===== config.mk =====
export PLATFORM = ihp-sg13g2
export DESIGN_NAME = register_bus_reader_flat
export DESIGN_NICKNAME = d
export VERILOG_FILES = /design/src/rtl/register_bus_reader_pkg.sv /design/src/rtl/register_bus_reader_if.sv /design/src/rtl/register_bus_reader_slot_decoder.sv /design/src/rtl/register_bus_reader.sv /design/src/flat_wrapper.sv
export SDC_FILE = /design/constraint.sdc
export NUM_CORES = 1
export LEC_CHECK = 0
export ABC_AREA = 1
export BUFFER_PORTS_ARGS = -buffer_cell sg13g2_buf_2
export CAP_MARGIN = 20
export CORE_MARGIN = 22
export CORE_UTILIZATION = 49
export CTS_CLUSTER_DIAMETER = 50
export DETAILED_ROUTE_END_ITERATION = 8
export GPL_TIMING_DRIVEN = 0
export PLACE_DENSITY_LB_ADDON = 0.3
export SLEW_MARGIN = 10
export SYNTH_ARGS = -nofsm -noshare
export SYNTH_HDL_FRONTEND = slang
export SYNTH_SLANG_ARGS = --single-unit

===== constraint.sdc =====
create_clock -name Clock -period 1.3 [get_ports Clock]
set_input_delay 0.26 -clock Clock [delete_from_list [all_inputs] [get_ports Clock]]
set_output_delay 0.26 -clock Clock [all_outputs]
set_load 0.1 [all_outputs]

===== src/rtl/register_bus_reader_pkg.sv =====
// ============================================================================
//  Module      : register_bus_reader_pkg
//  Description : Shared definitions for the register bus reader.
//                - Sequencer state encoding.
//                - All-ones idle chip-select pattern.
//                  It is sliced to NrOfSlots by each user.
//  Revision    : 1.0 - initial release
// ============================================================================
`default_nettype none

package register_bus_reader_pkg;

    typedef enum logic [1:0] {
        ST_IDLE   = 2'd0,
        ST_SELECT = 2'd1,
        ST_RESP   = 2'd2
    } state_t;

    // Wide enough for the largest supported ring (16 slots).
    localparam logic [15:0] CS_IDLE = 16'hFFFF;

endpackage

`default_nettype wire


===== src/rtl/register_bus_reader_if.sv =====
// ============================================================================
//  Module      : register_bus_reader_if
//  Description : Request / bus / response signals of the register bus reader.
//                - slave  : the reader itself.
//                - master : the requesting controller together with the
//                           bus-attached slots.
//                Ports    : ClockEnable, Tick, ReqValid, ReqAddr, ReqBurst,
//                           ReqReady, Abort, Bus, Cs, RspValid, RspData,
//                           RspAddr, RspLast, RspErr, RspReady, Busy
//  Revision    : 1.0 - initial release
// ============================================================================
`default_nettype none

interface register_bus_reader_if #(
    parameter int NrOfBits  = 8,
    parameter int NrOfSlots = 4,
    parameter int AddrBits  = 2
) ();

    logic                 ClockEnable;
    logic                 Tick;
    logic                 ReqValid;
    logic [AddrBits-1:0]  ReqAddr;
    logic                 ReqBurst;
    logic                 ReqReady;
    logic                 Abort;
    logic [NrOfBits-1:0]  Bus;
    logic [NrOfSlots-1:0] Cs;
    logic                 RspValid;
    logic [NrOfBits-1:0]  RspData;
    logic [AddrBits-1:0]  RspAddr;
    logic                 RspLast;
    logic                 RspErr;
    logic                 RspReady;
    logic                 Busy;

    modport slave (
        input  ClockEnable, Tick, ReqValid, ReqAddr, ReqBurst, Abort, Bus, RspReady,
        output ReqReady, Cs, RspValid, RspData, RspAddr, RspLast, RspErr, Busy
    );

    modport master (
        output ClockEnable, Tick, ReqValid, ReqAddr, ReqBurst, Abort, Bus, RspReady,
        input  ReqReady, Cs, RspValid, RspData, RspAddr, RspLast, RspErr, Busy
    );

endinterface

`default_nettype wire


===== src/rtl/register_bus_reader_slot_decoder.sv =====
// ============================================================================
//  Module      : reader_slot_decoder
//  Description : Combinational active-low one-hot slot decoder.
//                - With i_en low the output is all ones.
//                - Addresses that do not match any slot also give all ones.
//                Ports    : i_addr, i_en, o_cs_n
//  Revision    : 1.0 - initial release
// ============================================================================
`default_nettype none

module reader_slot_decoder #(
    parameter int NrOfSlots = 4,
    parameter int AddrBits  = 2
) (
    input  wire logic [AddrBits-1:0]  i_addr,
    input  wire logic                 i_en,
    output logic      [NrOfSlots-1:0] o_cs_n
);

    for (genvar g = 0; g < NrOfSlots; g++) begin : g_slot
        assign o_cs_n[g] = ~(i_en && (i_addr == AddrBits'(g)));
    end

endmodule

`default_nettype wire


===== src/rtl/register_bus_reader.sv =====
// ============================================================================
//  Module      : register_bus_reader
//  Description : Read sequencer for the shared tri-state register bus.
//                - Selects one slot (Cs active low).
//                - Waits SettleCycles qualified steps, then samples Bus.
//                - Returns the data over a valid/ready response port.
//                - Supports single reads and full-ring burst scans.
//                Ports    : Clock, Reset (async, active high),
//                           bus_if (register_bus_reader_if.slave)
//  Revision    : 1.0 - initial release
// ============================================================================
`default_nettype none

module register_bus_reader
    import register_bus_reader_pkg::*;
#(
    parameter int NrOfBits     = 8,
    parameter int NrOfSlots    = 4,
    parameter int AddrBits     = 2,
    parameter int SettleCycles = 1
) (
    input  wire logic             Clock,
    input  wire logic             Reset,
    register_bus_reader_if.slave  bus_if
);

    localparam logic [NrOfSlots-1:0] c_cs_idle     = CS_IDLE[NrOfSlots-1:0];
    localparam logic [4:0]           c_slots       = 5'(NrOfSlots);
    localparam logic [3:0]           c_settle_last = 4'(SettleCycles - 1);
    localparam logic [AddrBits-1:0]  c_last_slot   = AddrBits'(NrOfSlots - 1);
    localparam int unsigned          c_nslots      = NrOfSlots;

    state_t                r_state;
    logic [NrOfSlots-1:0]  r_cs;
    logic                  r_rsp_valid;
    logic [NrOfBits-1:0]   r_rsp_data;
    logic [AddrBits-1:0]   r_rsp_addr;
    logic                  r_rsp_last;
    logic                  r_rsp_err;
    logic                  r_busy;
    logic                  r_req_ready;
    logic [AddrBits-1:0]   r_cur;
    logic [4:0]            r_remaining;
    logic [3:0]            r_settle;

    logic                  w_step;
    logic                  w_req_in_range;
    logic [AddrBits-1:0]   w_next_cur;
    logic [AddrBits-1:0]   w_dec_addr;
    logic                  w_dec_en;
    logic [NrOfSlots-1:0]  w_cs_dec;

    assign w_step         = bus_if.ClockEnable & bus_if.Tick;
    assign w_req_in_range = 32'(bus_if.ReqAddr) < c_nslots;
    assign w_next_cur     = (r_cur == c_last_slot) ? '0 : r_cur + 1'b1;

    // One decoder serves both select points: the requested slot while idle,
    // the following ring slot while a burst response is outstanding.
    assign w_dec_addr = (r_state == ST_IDLE) ? bus_if.ReqAddr : w_next_cur;
    assign w_dec_en   = (r_state == ST_IDLE) ? w_req_in_range : 1'b1;

    reader_slot_decoder #(
        .NrOfSlots (NrOfSlots),
        .AddrBits  (AddrBits)
    ) u_decoder (
        .i_addr (w_dec_addr),
        .i_en   (w_dec_en),
        .o_cs_n (w_cs_dec)
    );

    always_ff @(posedge Clock or posedge Reset) begin
        if (Reset) begin
            r_state     <= ST_IDLE;
            r_cs        <= c_cs_idle;
            r_rsp_valid <= 1'b0;
            r_rsp_data  <= '0;
            r_rsp_addr  <= '0;
            r_rsp_last  <= 1'b0;
            r_rsp_err   <= 1'b0;
            r_busy      <= 1'b0;
            r_req_ready <= 1'b1;
            r_cur       <= '0;
            r_remaining <= '0;
            r_settle    <= '0;
        end else if (bus_if.Abort) begin
            // Abort wins over acceptance and the handshake. RspData is kept.
            r_state     <= ST_IDLE;
            r_cs        <= c_cs_idle;
            r_rsp_valid <= 1'b0;
            r_rsp_last  <= 1'b0;
            r_busy      <= 1'b0;
            r_req_ready <= 1'b1;
        end else begin
            unique case (r_state)
                ST_IDLE: begin
                    if (w_step && bus_if.ReqValid) begin
                        r_cur       <= bus_if.ReqAddr;
                        r_remaining <= bus_if.ReqBurst ? c_slots : 5'd1;
                        r_settle    <= '0;
                        r_busy      <= 1'b1;
                        r_req_ready <= 1'b0;
                        if (w_req_in_range) begin
                            r_cs    <= w_cs_dec;
                            r_state <= ST_SELECT;
                        end else begin
                            // Out-of-range slot: one error response, no select.
                            r_rsp_data  <= '0;
                            r_rsp_addr  <= bus_if.ReqAddr;
                            r_rsp_last  <= 1'b1;
                            r_rsp_err   <= 1'b1;
                            r_rsp_valid <= 1'b1;
                            r_state     <= ST_RESP;
                        end
                    end
                end

                ST_SELECT: begin
                    if (w_step) begin
                        if (r_settle == c_settle_last) begin
                            r_rsp_data  <= bus_if.Bus;
                            r_rsp_addr  <= r_cur;
                            r_rsp_last  <= (r_remaining == 5'd1);
                            r_rsp_err   <= 1'b0;
                            r_rsp_valid <= 1'b1;
                            r_cs        <= c_cs_idle;
                            r_state     <= ST_RESP;
                        end else begin
                            r_settle <= r_settle + 4'd1;
                        end
                    end
                end

                ST_RESP: begin
                    // Handshake is not step-gated. Cs stays idle for the whole
                    // response, giving break-before-make between slots.
                    if (r_rsp_valid && bus_if.RspReady) begin
                        r_rsp_valid <= 1'b0;
                        if (r_rsp_last) begin
                            r_state     <= ST_IDLE;
                            r_busy      <= 1'b0;
                            r_req_ready <= 1'b1;
                        end else begin
                            r_cur       <= w_next_cur;
                            r_remaining <= r_remaining - 5'd1;
                            r_settle    <= '0;
                            r_cs        <= w_cs_dec;
                            r_state     <= ST_SELECT;
                        end
                    end
                end

                default: begin
                    r_state     <= ST_IDLE;
                    r_cs        <= c_cs_idle;
                    r_rsp_valid <= 1'b0;
                    r_busy      <= 1'b0;
                    r_req_ready <= 1'b1;
                end
            endcase
        end
    end

    assign bus_if.Cs       = r_cs;
    assign bus_if.RspValid = r_rsp_valid;
    assign bus_if.RspData  = r_rsp_data;
    assign bus_if.RspAddr  = r_rsp_addr;
    assign bus_if.RspLast  = r_rsp_last;
    assign bus_if.RspErr   = r_rsp_err;
    assign bus_if.Busy     = r_busy;
    assign bus_if.ReqReady = r_req_ready;

endmodule

`default_nettype wire


===== src/flat_wrapper.sv =====
// flat-port wrapper written by rule: the top's interface ports become plain ports
module register_bus_reader_flat import register_bus_reader_pkg::*;
#(
    parameter int NrOfBits     = 8,
    parameter int NrOfSlots    = 4,
    parameter int AddrBits     = 2,
    parameter int SettleCycles = 1
)
  (Clock, Reset, bus_if_ClockEnable, bus_if_Tick, bus_if_ReqValid, bus_if_ReqAddr, bus_if_ReqBurst, bus_if_Abort, bus_if_Bus, bus_if_RspReady, bus_if_ReqReady, bus_if_Cs, bus_if_RspValid, bus_if_RspData, bus_if_RspAddr, bus_if_RspLast, bus_if_RspErr, bus_if_Busy);
  register_bus_reader_if #(.NrOfBits(NrOfBits), .NrOfSlots(NrOfSlots), .AddrBits(AddrBits)) bus_if_i ();
  input  wire logic Clock;
  input  wire logic Reset;
  input wire logic [$bits(bus_if_i.ClockEnable)-1:0] bus_if_ClockEnable;
  input wire logic [$bits(bus_if_i.Tick)-1:0] bus_if_Tick;
  input wire logic [$bits(bus_if_i.ReqValid)-1:0] bus_if_ReqValid;
  input wire logic [$bits(bus_if_i.ReqAddr)-1:0] bus_if_ReqAddr;
  input wire logic [$bits(bus_if_i.ReqBurst)-1:0] bus_if_ReqBurst;
  input wire logic [$bits(bus_if_i.Abort)-1:0] bus_if_Abort;
  input wire logic [$bits(bus_if_i.Bus)-1:0] bus_if_Bus;
  input wire logic [$bits(bus_if_i.RspReady)-1:0] bus_if_RspReady;
  output wire logic [$bits(bus_if_i.ReqReady)-1:0] bus_if_ReqReady;
  output wire logic [$bits(bus_if_i.Cs)-1:0] bus_if_Cs;
  output wire logic [$bits(bus_if_i.RspValid)-1:0] bus_if_RspValid;
  output wire logic [$bits(bus_if_i.RspData)-1:0] bus_if_RspData;
  output wire logic [$bits(bus_if_i.RspAddr)-1:0] bus_if_RspAddr;
  output wire logic [$bits(bus_if_i.RspLast)-1:0] bus_if_RspLast;
  output wire logic [$bits(bus_if_i.RspErr)-1:0] bus_if_RspErr;
  output wire logic [$bits(bus_if_i.Busy)-1:0] bus_if_Busy;
  assign bus_if_i.ClockEnable = bus_if_ClockEnable;
  assign bus_if_i.Tick = bus_if_Tick;
  assign bus_if_i.ReqValid = bus_if_ReqValid;
  assign bus_if_i.ReqAddr = bus_if_ReqAddr;
  assign bus_if_i.ReqBurst = bus_if_ReqBurst;
  assign bus_if_i.Abort = bus_if_Abort;
  assign bus_if_i.Bus = bus_if_Bus;
  assign bus_if_i.RspReady = bus_if_RspReady;
  assign bus_if_ReqReady = bus_if_i.ReqReady;
  assign bus_if_Cs = bus_if_i.Cs;
  assign bus_if_RspValid = bus_if_i.RspValid;
  assign bus_if_RspData = bus_if_i.RspData;
  assign bus_if_RspAddr = bus_if_i.RspAddr;
  assign bus_if_RspLast = bus_if_i.RspLast;
  assign bus_if_RspErr = bus_if_i.RspErr;
  assign bus_if_Busy = bus_if_i.Busy;
  register_bus_reader #(.NrOfBits(NrOfBits), .NrOfSlots(NrOfSlots), .AddrBits(AddrBits), .SettleCycles(SettleCycles)) u_core (.Clock(Clock), .Reset(Reset), .bus_if(bus_if_i));
endmodule

==> results.py <==
metrics = {
    "run_status": {
        "status": "complete, no violations",
    },
    "critical_path": {
        "path_common_cell": "nand2_2",
        "cp.arrival_ns": 1.27,
        "cp_cell_sequence": "inv_4 > nand2_2 > nor2_2 > nand2_2 > buf_8 > buf_2 > mux2_1",
        "worst-path-buf-inv": 3,
        "path_class": "reg -> reg",
        "critPathSlowestCell": "dfrbpq_1",
        "cp-start-kind": "flip-flop",
        "worst_ep_required_time_ns": 1.40,
        "endpoint_kind": "flip-flop",
        "worst_path_largest_cell_delay_ns": 0.23,
        "cp_max_fo": 8,
        "cp_top_family": "simple AND/OR/NAND/NOR gates",
    },
    "power_and_ir_drop": {
        "p_int_uw": 2370,
        "leakagePower_uw": 0.161,
        "pwr-share-comb": 0.395,
        "vdd_drop_max_uv": 9200,
        "sw_frac_of_total": 0.387,
        "pwr-share-seq": 0.483,
        "p_switching_uw": 1500,
        "clockPowerShare": 0.122,
        "p_per_area_nw_per_um2": 1120,
    },
    "floorplanning": {
        "row_count": 20,
        "taps": 0,
        "dieHeight_um": 122,
        "num_io_pins": 37,
        "die_w_um": 122,
        "initial_core_util": 0.504,
        "die-area_sq_um": 14800,
        "core_sq_um": 5840,
    },
    "logic_synthesis": {
        "synth.area.mux_share": 0.0518,
        "yosysSeqAreaShare": 0.516,
        "synth-simple-area-share": 0.292,
        "synth_area_leader_cell": "dfrbpq_1",
        "synth_warnings": 1,
        "synth_compound_area_frac": 0.0659,
        "netlist.area_leader.share": 0.516,
        "netlist_area_sq_um": 2940,
        "synth_xor_area_frac": 0.0148,
        "synth_comb_area_leader": "simple AND/OR/NAND/NOR gates",
        "synth_cells": 196,
        "syn_avg_cell_area_sq_um": 15.0,
        "synthDistinctLibCells": 24,
        "synth_nets": 214,
        "ys_seq_elements": 31,
        "yosys-top-cells-area": "dfrbpq_1 52%, nand2_1 15%, inv_1 4.1%, o21ai_1 3.7%, nor2_1 3.2%",
    },
    "timing": {
        "max_freq_mhz": 858,
        "fin_tns_setup_ns": 0,
        "setup_viol": 0,
        "skew_ns": 0.00535,
        "finalCriticalPeriod_ns": 1.17,
        "drv_fanout": 0,
        "relSlewSlack": 0.893,
        "maxSlewViolCount": 0,
        "rsz0062_at_grt": "false",
        "finalCritPeriodShare": 0.897,
        "tightest_slew_ns": 0.269,
        "finalHoldViolCount": 0,
    },
    "route": {
        "drt_first_pass_iters": 5,
        "vias": 1327,
        "wl_um": 5220,
        "drc": 0,
        "wl_per_cell_um": 21.1,
        "antenna_left": 0,
        "drtIter0Drc": 50,
        "via_per_inst": 5.35,
    },
    "worst_hold_path": {
        "hold_class": "in -> reg",
    },
    "global_routing": {
        "grt_max_degree": 9,
        "gr-usage-all-layers": 0.0526,
        "antenna_found_initial": 0,
        "grt_pass1_vias": 1353,
        "overflow": 0,
        "grtUsagemetal3": 0.0834,
        "grt-busiest-layer": "Metal2",
        "grtUsagemetal2": 0.133,
        "metal4_usage": 0,
        "grt_pass1_wl_um": 8240,
    },
    "clocking": {
        "cts.clk_slew.worst_paths_ns": 0.04,
        "cts_tree": "built",
        "cts_setup_buffers": 0,
        "cts_buffers": 9,
        "cts_buffer_depth": 2,
        "clk_latency_ns": 0.22,
        "clock_sinks": 31,
        "htreeDepth": 3,
        "cts-root-buf": "buf_4",
    },
    "run": {
        "drv_cap": 0,
    },
    "finish": {
        "seqCellArea_sq_um": 1520,
        "finalNetCount": 267,
        "final_area_sq_um": 3450,
        "multiInputGateArea_sq_um": 1250,
        "drive_gt1_frac": 0.258,
        "diodes": 0,
        "final_cell_mix": "59 x nand2_1, 36 x buf_2, 31 x dfrbpq_1",
        "syn_to_final_growth_pct": 17.2,
        "fillCellCount": 349,
        "final_common_cell": "nand2_1",
    },
    "placed_design": {
        "hpwl_um": 4190,
        "placed_area_sq_um": 3310,
        "gp_congestion": 0.500,
        "numPortBuffers": 35,
    },
}
## repair_timing
action,4_1_cts,5_1_grt
resized for setup,0,1
setup endpoints to repair,0,5
hold buffers,0,0
## per-stage QoR
stage / utilization / setup WS, ns / hold WS [ns] / total power [uW] / instances
5_1_grt: 0.591 / 0.0193 / 0.212 / 4040 / 248
3_3_place_gp: 0.558 / 0.0139 / 0.277 / 3390 / 231
4_1_cts: 0.590 / 0.0474 / 0.207 / 3900 / 248
3_5_place_dp: 0.567 / -0.0302 / 0.281 / 3420 / 238
2_1_floorplan: - / 0.144 / 0.266 / 3100 / 196
6_report: 0.591 / 0.134 / 0.208 / 3870 / 248
## power groups by stage
stage                     sequential [uW]  clock [uW]  combinational, uW
after global placement               1880           0               1520
final                                1870         473               1530
after detailed placement             1880           0               1540
after CTS                            1870         482               1540
after floorplan                      2390           0                706
after global routing                 1890         516               1630
## kinds of logic (layout without fill, tap and decap cells)
family / Yosys count / after routing
buffers and inverters: 26 / 78
DFF: 31 / 31
other: 1 / 1
xor gates and xnor gates: 3 / 3
muxes: 8 / 8
AOI/OAI and AO/OA: 21 / 21
and+or+nand+nor: 106 / 106
## state kept, by name, indices dropped and copies added, names as in the netlist
signal and flops:
u_core.r_remaining 5, u_core.bus_if.ReqReady 1, u_core.bus_if.RspLast 1, u_core.r_state 2, u_core.r_cur 2, u_core.bus_if.RspData 8
u_core.bus_if.Cs 4, u_core.bus_if.Busy 1, u_core.bus_if.RspValid 1, u_core.bus_if.RspAddr 2, u_core.r_settle 4
## final timing paths
path	start	to	slack [ns]	cells after the start
worst max-delay path	u_core.r_state[1]	u_core.bus_if.RspData[1]	0.13	7
worst min-delay path	bus_if_Abort	u_core.bus_if.RspLast	0.21	2
worst min register to register	u_core.bus_if.Busy	u_core.bus_if.Busy	0.29	2
worst max register to register	u_core.r_state[1]	u_core.bus_if.RspData[1]	0.13	7
min in group asynchronous	Reset	u_core.r_state[0]	0.39	3
max in group asynchronous	Reset	u_core.bus_if.RspData[0]	0.60	4
## area by class of cell
type,count,area share
sequential,31,0.440
multi-input combinational,138,0.362
timing repair buffer,42,0.107
inverter,24,0.0400
clock buffer,9,0.0379
buffer,2,0.00894
tie,1,0.00210
clock inverter,1,0.00158
## per-layer routing
metal	up-vias	wire length (um)	part of all wire
Metal1	744	-	-
Metal5	-	0	0
Metal3	17	2410	0.46
Metal4	0	63	0.012
Metal2	566	2750	0.53
## Yosys cell counts, drive strengths merged
| library cell | count |
|---|---|
| inv | 24 |
| nor3 | 7 |
| nand2 | 64 |
| mux2 | 8 |
| nand3 | 6 |
| xnor2 | 3 |
| nand4 | 1 |
| nor2b | 6 |
| dfrbpq | 31 |
| nand2b | 2 |
| nor2 | 19 |
| o21ai | 12 |
| a21o | 1 |
| tielo | 1 |
| buf | 2 |
| nand3b | 1 |
| a21oi | 8 |
Power figures use the tool's default switching activity.
